File: src/rtl/sad_group_packer.sv
// Packs a serial stream of SAD results into 6-wide indexed bundles for the 6-to-3 compare tree.
// Two banks (fill, output) decouple the input stream from compare-tree backpressure.
module sad_group_packer #(
   parameter int unsigned       DATA_W     = 32,
   parameter logic [DATA_W-1:0] PAD_VALUE  = 32'hFFFFFFFF,
   parameter logic [DATA_W-1:0] INDEX_BASE = '0
) (
   input  logic              clk,
   input  logic              rst,
   input  logic              in_valid,
   output logic              in_ready,
   input  logic [DATA_W-1:0] in_sad,
   input  logic              in_last,
   output logic              out_valid,
   input  logic              out_ready,
   output logic              out_last,
   output logic [2:0]        out_count,
   output logic [DATA_W-1:0] sad1,
   output logic [DATA_W-1:0] sad2,
   output logic [DATA_W-1:0] sad3,
   output logic [DATA_W-1:0] sad4,
   output logic [DATA_W-1:0] sad5,
   output logic [DATA_W-1:0] sad6,
   output logic [DATA_W-1:0] index1,
   output logic [DATA_W-1:0] index2,
   output logic [DATA_W-1:0] index3,
   output logic [DATA_W-1:0] index4,
   output logic [DATA_W-1:0] index5,
   output logic [DATA_W-1:0] index6
);

   logic [DATA_W-1:0] fill_sad [6];
   logic [DATA_W-1:0] fill_idx [6];
   logic [DATA_W-1:0] out_sad  [6];
   logic [DATA_W-1:0] out_idx  [6];

   logic [2:0]        cnt;
   logic [2:0]        cap_count;
   logic              cap_last;
   logic              fill_complete;
   logic [DATA_W-1:0] idx;

   logic accept;
   logic closing;
   logic transfer;

   assign in_ready = !fill_complete;
   assign accept   = in_valid && !fill_complete;
   assign closing  = accept && (cnt == 3'd5 || in_last);
   // accept and transfer are mutually exclusive: one needs the fill bank open, the other full.
   assign transfer = fill_complete && (!out_valid || out_ready);

   // NOTE: sequential state uses non-blocking assignments so every register samples pre-edge values.
   always_ff @(posedge clk) begin
      if (!rst) begin
         cnt           <= '0;
         fill_complete <= 1'b0;
         cap_count     <= '0;
         cap_last      <= 1'b0;
         idx           <= INDEX_BASE;
      end else if (transfer) begin
         fill_complete <= 1'b0;
         cnt           <= '0;
      end else if (accept) begin
         cnt <= cnt + 3'd1;
         idx <= in_last ? INDEX_BASE : idx + DATA_W'(1);
         if (closing) begin
            fill_complete <= 1'b1;
            cap_count     <= cnt + 3'd1;
            cap_last      <= in_last;
         end
      end
   end

   // NOTE: the fill bank has no reset; every slot is written (data or pad) before a bundle can transfer.
   always_ff @(posedge clk) begin
      if (accept) begin
         for (int j = 0; j < 6; j++) begin
            if (3'(j) == cnt) begin
               fill_sad[j] <= in_sad;
               fill_idx[j] <= idx;
            end else if (closing && 3'(j) > cnt) begin
               fill_sad[j] <= PAD_VALUE;
               fill_idx[j] <= PAD_VALUE;
            end
         end
      end
   end

   // Output bank: a transfer wins over a plain consume so back-to-back bundles keep out_valid high.
   always_ff @(posedge clk) begin
      if (!rst) begin
         out_valid <= 1'b0;
         out_last  <= 1'b0;
         out_count <= '0;
         for (int j = 0; j < 6; j++) begin
            out_sad[j] <= '0;
            out_idx[j] <= '0;
         end
      end else if (transfer) begin
         out_valid <= 1'b1;
         out_last  <= cap_last;
         out_count <= cap_count;
         for (int j = 0; j < 6; j++) begin
            out_sad[j] <= fill_sad[j];
            out_idx[j] <= fill_idx[j];
         end
      end else if (out_valid && out_ready) begin
         out_valid <= 1'b0;
      end
   end

   assign sad1   = out_sad[0];
   assign sad2   = out_sad[1];
   assign sad3   = out_sad[2];
   assign sad4   = out_sad[3];
   assign sad5   = out_sad[4];
   assign sad6   = out_sad[5];
   assign index1 = out_idx[0];
   assign index2 = out_idx[1];
   assign index3 = out_idx[2];
   assign index4 = out_idx[3];
   assign index5 = out_idx[4];
   assign index6 = out_idx[5];

endmodule

File: config.mk
export PLATFORM = asap7
export DESIGN_NAME = sad_group_packer
export DESIGN_NICKNAME = d
export VERILOG_FILES = /design/src/rtl/sad_group_packer.sv
export SDC_FILE = /design/constraint.sdc
export NUM_CORES = 1
export LEC_CHECK = 0
export ABC_AREA = 1
export BUFFER_PORTS_ARGS = -buffer_cell BUFx2_ASAP7_75t_R
export CAP_MARGIN = 20
export CELL_PAD_IN_SITES_DETAIL_PLACEMENT = 2
export CELL_PAD_IN_SITES_GLOBAL_PLACEMENT = 2
export CORE_ASPECT_RATIO = 0.75
export CORE_MARGIN = 1.5
export CORE_UTILIZATION = 30
export CORNER = WC
export CTS_CLUSTER_SIZE = 10
export DETAILED_ROUTE_END_ITERATION = 7
export GPL_TIMING_DRIVEN = 0
export HOLD_SLACK_MARGIN = 8.0
export PLACE_DENSITY_LB_ADDON = 0.1
export SKIP_CTS_REPAIR_TIMING = 1
export SYNTH_ARGS = -nofsm -noshare
export SYNTH_HDL_FRONTEND = slang
export SYNTH_SLANG_ARGS = --single-unit
File: constraint.sdc
# times in ps, capacitances in fF
create_clock -name clk -period 510 [get_ports clk]
set_input_delay 102 -clock clk [delete_from_list [all_inputs] [get_ports clk]]
set_output_delay 102 -clock clk [all_outputs]
set_load 5 [all_outputs]
**Word level (Yosys, flattened, before mapping)**

Memory sizes are Yosys's and may differ from the RTL's.
Index checks and enable logic that the tools add are counted.

- Reduce and logical (&&, ||, !) cells: 19
- Mux-type cells: 67
- Equal/unequal tests: 6
- $lt $le $gt $ge: 5
- Bitwise operators: 24
- Add/sub/neg operators: 2

Operators with widths:

| operator | number |
|---|---|
| two-way mux 32 bit | 23 |
| two-way mux 1 bit | 44 |
| adder 32 x 1 -> 32 bit (second input constant) | 1 |
| OR 1 bit | 22 |
| logical AND 1 bit | 9 |
| equality test 2 x 3 -> 1 bit (first input constant) | 2 |
| equality test 3 bit (first input constant) | 2 |
| > comparator 2 x 3 -> 1 bit (first input constant) | 2 |
| > comparator 3 bit (first input constant) | 2 |
| AND reduction 2 bit | 2 |
| adder 3 x 1 -> 3 bit (second input constant) | 1 |
| equality test 1 x 3 -> 1 bit (first input constant) | 1 |
| equality test 3 bit (second input constant) | 1 |
| > comparator 1 x 3 -> 1 bit (first input constant) | 1 |
| logical NOT 3 bit | 1 |
| AND reduction 3 bit | 1 |
| logical NOT 1 bit | 2 |
| logical OR 1 bit | 2 |
| inverter 1 bit | 2 |
| nonzero test 2 bit | 1 |
| OR reduction 2 bit | 1 |

- Output and inout bits: 390
- Memories kept: 4
- Register bits: 45
- Logic and storage cells: 135
- Bits in writable memories: 768
- Input bits: 37

Memory list:

| name | depth | width | rd ports | clocked after memory_dff | wr ports | line | text |
|---|---|---|---|---|---|---|---|
| fill_idx | 6 | 32 | 6 | 0 | 6 | 33 | `logic [DATA_W-1:0] fill_idx [6];` |
| fill_sad | 6 | 32 | 6 | 0 | 6 | 32 | `logic [DATA_W-1:0] fill_sad [6];` |
| out_idx | 6 | 32 | 6 | 0 | 6 | 35 | `logic [DATA_W-1:0] out_idx [6];` |
| out_sad | 6 | 32 | 6 | 0 | 6 | 34 | `logic [DATA_W-1:0] out_sad [6];` |

**Longest topological paths before layout**

Gate-level depths: netlist of the first run.

- Depth in word-level cells: 9
- Depth in mapped cells: 8

**Worst setup path before layout of the first run**

OpenSTA, ideal clock, no wires.

- Kind: register to register
- Start: reg fill_complete
- End: mem fill_idx[5][19]
- Data arrival time: 402.7 ps
- Clock period less this slack: 432.1 ps
- Library setup time: 29.4 ps
- Path slack: 77.9 ps
- Buffers on the path: 2
- Cell stages (with the launch flop): 8
- Cell sequence: DFFHQNx1 NAND2x1 NOR2x1 BUFx2 BUFx2 AND3x1 AO21x1 NAND2x2

RTL lines:

| item | line | text |
|---|---|---|
| start: declaration | 40 | `logic fill_complete;` |
| start signal: assignment | 57 | `fill_complete <= 1'b0;` |
| start signal: assignment | 62 | `fill_complete <= 1'b0;` |
| start signal: assignment | 68 | `fill_complete <= 1'b1;` |
| end: declaration | 33 |  |

==> results.ini, run 1 <==
[status]
status = finished, final reports clean

[power]
switching_share_pct = 23.8
p_sw_mw = 1.08
pwr_density_cell_nw_per_um2 = 8570
p_comb_share_pct = 15.2
p_leak_nw = 6860
pwr-share-clk_pct = 44.3
vdd_drop_max_uv = 3380
p_int_mw = 3.47
p_seq_share_pct = 40.5

[drt]
route.detailed.drc = 0
drt_pass1_iterations = 4
wire_per_inst_um = 3.42
wl_m2_mm = 6.85
drtIter0Drc = 463
route.m3.wl_mm = 6.02
wl_m4_um = 709
num_vias = 30500
via_per_inst = 7.35
wl_mm = 14.2
ant_nets = 0

[synth]
syn_nets = 3346
syn_area_um2 = 451
ys_seq_elements = 813
ys_seq_area_share_pct = 52.6
postSynthCellCount = 3309
ys_warn_count = 3
ys_types = 34
synth.avg_cell_area_um2 = 0.136

[floorplan]
rows = 123
die_w_um = 47.7
ios = 427
die_h_um = 36.6
coreArea_um2 = 1480
initial_utilization_pct = 30.3
die_area_um2 = 1750

[timing]
slew_violations = 0
max_slew_margin_pct = 51.4
timing.final.crit_share_pct = 94.0
fin_ws_ps = 30.6
grt_setup_unrepaired = false
fmax_ghz = 2.09
hold_viol_final = 0
finClkSkew_ps = 12.1
setup_violations = 0
post-route-min-period_ps = 479
tightest_slew_ps = 155

[grt]
grt_max_degree = 12
grt-ovfl-total = 0
grt_pass1_vias = 28000
grt_usage_pct = 9.53
grt_pass1_wl_mm = 19.6

[place]
post-place-ws_ps = -27.7
io_buffers = 426
gp_congestion = 0.569
dpl.hpwl_mm = 10.7
dp.cells = 4043

[setup_path]
critPathMostFrequentCell = BUFx2
crit_fanout = 10
crit_type = reg2reg
critPathSlowestCell = DFFHQNx1
cp-start-kind = flop
reg2reg_from = fill_complete
crit_arrival_ps = 582
worstRegToRegCells = 7
crit_start = fill_complete
path_cells = NAND2x1 > NOR2x1 > BUFx2 > BUFx2 > AND3x1 > AO21x1 > NAND2x2
critPathMaxStageDelay_ps = 105
end_kind = flop
worstPathRequired_ps = 613

[layout]
register_area_um2 = 237
diodes = 0
drive_gt1_share_pct = 26.1
fin_cells = 4144
multi_input_area_um2 = 154
areaGrowthSynthToFinish_pct = 18.0
final_nets = 3869
nFillCells = 8215

[clock_network]
clockBufferDepth = 3
clockRootBuffer = BUFx16f
clock_sinks = 813
clk_latency_ps = 132
cts-buffers-inserted = 91
clkTransAtPathRegs_ps = 16
htreeDepth = 3
cts_tree = built

[min_path]
hp-start = in_sad[22]
hold_path.class = in2reg
min_path_cells = 2

[flow_run]
maxCapViolations = 0

[layout by cell type, fill, tap and decap left out, types with 45 or more instances in the layout]
| cell type | netlist | final |
|---|---|---|
| BUFx3 | 51 | 54 |
| INVx1 | 857 | 857 |
| DFFHQNx1 | 813 | 813 |
| NAND2x1 | 61 | 61 |
| AOI22x1 | 64 | 64 |
| BUFx24 | 0 | 86 |
| NAND2x2 | 63 | 63 |
| AO21x1 | 188 | 188 |
| NOR2x1 | 197 | 197 |
| AO21x2 | 45 | 45 |
| OA21x2 | 96 | 96 |
| OR4x1 | 64 | 64 |
| AO22x1 | 388 | 388 |
| AND3x1 | 71 | 71 |
| AOI21x1 | 74 | 74 |
| BUFx2 | 161 | 588 |
[registers in the layout, summed over array words and instances, names as in the netlist]
register / flops
cap_count: 3
cap_last: 1
cnt: 3
fill_complete: 1
fill_idx: 192
fill_sad: 192
idx: 32
out_count: 3
out_idx: 192
out_last: 1
out_sad: 192
out_valid: 1
[path summary, 6_finish.rpt]
kind	end	slack, ps
min	fill_sad[0][22]	20
max reg2reg	fill_idx[5][19]	31
max	fill_idx[5][19]	31
min reg2reg	fill_idx[3][9]	82
[worst max-delay path, delay by kind of cell, from the launching register on]
family,cells,cell delay [ps]
and+or+nand+nor,4,155
buffers and inverters,2,141
DFF,1,105
AOI/OAI and AO/OA,1,41
[synthesized netlist by cell type]
| cell | count | area [um^2] |
|---|---|---|
| OR3x1 | 21 | 1.84 |
| AND4x1 | 6 | 0.612 |
| AND3x1 | 71 | 6.21 |
| OR4x1 | 64 | 6.53 |
| NAND3x1 | 3 | 0.481 |
| BUFx12f | 13 | 3.41 |
| AO21x2 | 45 | 4.59 |
| AOI221x1 | 1 | 0.204 |
| BUFx3 | 51 | 4.46 |
| NOR2x2 | 5 | 0.729 |
| NOR3x1 | 11 | 1.76 |
| AND2x2 | 15 | 1.31 |
| AOI22x1 | 64 | 9.33 |
| INVx2 | 5 | 0.292 |
| INVx1 | 857 | 37.5 |
| AOI21x1 | 74 | 8.63 |
| OA21x2 | 96 | 9.80 |
| NAND2x1 | 61 | 5.34 |
| DFFHQNx1 | 813 | 237 |
| OR3x2 | 1 | 0.102 |
| AOI211x1 | 3 | 0.525 |
| BUFx4f | 1 | 0.117 |
| BUFx2 | 161 | 11.7 |
| BUFx6f | 11 | 1.60 |
| NAND3x2 | 1 | 0.292 |
| OA211x2 | 2 | 0.233 |
| OAI21x1 | 14 | 1.63 |
| AND2x4 | 1 | 0.146 |
| AO21x1 | 188 | 16.4 |
| OR2x2 | 1 | 0.0875 |
| NOR2x1 | 197 | 17.2 |
| XOR2x2 | 1 | 0.160 |
| NAND2x2 | 63 | 9.19 |
| AO22x1 | 388 | 50.9 |
[kinds of logic (layout without fill, tap and decap cells)]
logic type	Yosys count	in the layout	synth area share (%)
buf+inv	1099	1626	13.1
xor+xnor	1	1	0.0356
flops	813	813	52.6
simple gates	521	521	11.5
compound gates	875	875	22.7
[power groups by stage]
stage / clock [mW] / combinational, mW / sequential [mW]
2_1_floorplan: 0 / 0.525 / 1.88
3_3_place_gp: 0 / 0.700 / 1.88
6_report: 2.02 / 0.693 / 1.84
5_1_grt: 2.10 / 0.736 / 1.85
4_1_cts: 2.04 / 0.705 / 1.84
3_5_place_dp: 0 / 0.701 / 1.88
[area by class of cell]
| cell class | count | share of cell area, % |
|---|---|---|
| multi-input cells | 1397 | 29.0 |
| plain buffers | 237 | 4.02 |
| repair buffers | 430 | 5.90 |
| inverters | 862 | 7.11 |
| flip-flops and latches | 813 | 44.6 |
| well taps | 308 | 1.69 |
| clock buffers | 95 | 7.62 |
| clock inverters | 2 | 0.0494 |
[per-stage QoR]
step	power, mW	TNS [ps]	hold WS (ps)	util (%)	cell area, um^2
4_1_cts	4.59	0	2.31	35.8	531
3_5_place_dp	2.59	-2406	81.7	33.0	491
5_1_grt	4.69	0	9.21	35.8	532
2_1_floorplan	2.40	0	78.2	-	451
6_report	4.56	0	19.7	35.8	532
3_3_place_gp	2.58	-1837	81.5	33.0	491
[per-layer routing]
layer,vias up,share of wire (%),global-route usage (%)
M1,11500,-,-
M2,17600,48,24.6
M3,989,43,17.3
M4,443,5.0,2.61
M5,2,4.1,2.42
M6,0,0,0
M7,-,0,0
No activity file was read; power rests on OpenSTA's default activity.
==> run 2: changes to the inputs <==
--- a/config.mk
+++ b/config.mk
@@ -12,7 +12,7 @@
 export CELL_PAD_IN_SITES_GLOBAL_PLACEMENT = 2
 export CORE_ASPECT_RATIO = 0.75
 export CORE_MARGIN = 1.5
-export CORE_UTILIZATION = 30
+export CORE_UTILIZATION = 39
 export CORNER = WC
 export CTS_CLUSTER_SIZE = 10
 export DETAILED_ROUTE_END_ITERATION = 7
==> run 2 against run 1 <==
  * Sequential cell count unchanged
  * Hold slack better by 4.2 ps
  * Critical path type unchanged
  * Largest cell class unchanged
  * Combinational power up 0.6%
==> results.ini, run 2 (synthesized netlist as in run 1, its figures left out) <==
[status]
status = finished, final reports clean

[drt]
drt_pass1_iterations = 5
drtIter0Drc = 413
route.detailed.drc = 0
via_per_inst = 7.58
ant_nets = 0
wire_per_inst_um = 3.24
wl_mm = 13.4
num_vias = 31400

[clock_network]
clockRootBuffer = BUFx8
clock_sinks = 813
htreeDepth = 3
cts_tree = built
clockBufferDepth = 3
clk_latency_ps = 154
cts-buffers-inserted = 91
clkTransAtPathRegs_ps = 17

[place]
dpl.hpwl_mm = 10.3
io_buffers = 426
dp.cells = 4006
placed_cell_area_um2 = 489
gp_congestion = 0.581

[timing]
grt_setup_unrepaired = false
post-route-min-period_ps = 482
hold_viol_final = 0
timing.final.crit_share_pct = 94.4
hold_slack_ps = 23.9
setup_violations = 0
fmax_ghz = 2.08
setup_tns_ps = 0
finClkSkew_ps = 15.7
max_slew_margin_pct = 53.2
tightest_slew_ps = 150
slew_violations = 0

[setup_path]
critPathMostFrequentCell = BUFx2
crit_fanout = 10
end_kind = flop
cp-start-kind = flop
r2r_slack_ps = 28
crit_type = reg2reg
path_cells = NAND2x1 > NOR2x1 > BUFx2 > BUFx2 > AND3x1 > AO21x1 > NAND2x2
crit_arrival_ps = 605
worstRegToRegCells = 7
worstPathRequired_ps = 633
reg2reg_from = fill_complete
r2r_end = fill_idx[5][20]
critPathMaxStageDelay_ps = 107
critPathSlowestCell = DFFHQNx1

[floorplan]
coreArea_um2 = 1140
rows = 108
die_h_um = 32.4
die_area_um2 = 1370
initial_utilization_pct = 39.4
ios = 427
die_w_um = 42.2

[grt]
top_usage_layer = M2
grt_pass1_vias = 29900
grt-ovfl-total = 0
grt_usage_pct = 11.4
use_m4_pct = 2.98
use_m2_pct = 27.7
grt_max_degree = 13
grt_pass1_wl_mm = 19.0
grt_use_m3_pct = 22.5

[min_path]
hold_path.class = in2reg
min_to = fill_sad[4][12]
min_path_cells = 3
hp-start = in_sad[12]

[flow_run]
maxCapViolations = 0

[power]
power_mw = 4.09
vdd_drop_max_uv = 2880
pwr_density_cell_nw_per_um2 = 7820
p_leak_nw = 6620

[layout]
drive_gt1_share_pct = 26.7
fin_cells = 4141
areaGrowthSynthToFinish_pct = 15.9
final_cell_mix = INVx1, DFFHQNx1, BUFx2
final_nets = 3901
design_area_um2 = 522
final_common_cell = INVx1
diodes = 0

run 2: cell types whose count changed in the layout (fill, tap and decap cells not counted), sizes merged:
cell     before  now
BUF         762  793
CKINVDC       0    2
INV         864  865
run 2: final cells by class:
| type | count | area (um^2) |
|---|---|---|
| Fill cell | 6962 | 621 |
| Sequential cell | 813 | 237 |
| Multi-Input combinational cell | 1397 | 154 |
| Inverter | 862 | 37.8 |
| Timing Repair Buffer | 462 | 33.7 |
| Clock buffer | 94 | 28.8 |
| Buffer | 237 | 21.3 |
| Tap cell | 271 | 7.90 |
| Clock inverter | 5 | 1.22 |
run 2: how the worst max path moves through the flow:
stage,slack [ps],cells after the start,from,endpoint
final,28,7,fill_complete,fill_idx[5][20]
after global routing,5,6,out_valid,out_idx[0][95]
after CTS,16,5,fill_complete,out_sad[0][61]
after detailed placement,-20,7,out_ready,out_sad[0][62]
after global placement,-13,7,out_ready,out_sad[0][61]
after floorplan,78,7,fill_complete,fill_idx[5][19]
run 2: critical path: cells and delay by family (launching register included):
family	cells	cell delay, ps
buffers and inverters	2	140
flip-flops	1	107
AO/OA/AOI/OAI	1	41
AND/OR/NAND/NOR	4	157
run 2: report_power, final:
part           switching (mW)  total [mW]  internal [mW]
registers              0.0580        1.85           1.79
logic                   0.431       0.697          0.263
clock network           0.591        1.54          0.949
run 2: per-stage QoR:
stage	setup slack (ps)	utilization [%]
after floorplan	77.9	-
after global placement	-12.7	42.8
after detailed placement	-20.3	42.8
after CTS	15.7	45.4
after global routing	4.54	45.7
final	28.4	45.7
run 2: layer usage:
metal	part of all wire, %	wire length (um)
M5	4.3	582
M7	0	0
M4	6.3	848
M2	44	5890
M3	45	6080
M6	0	0
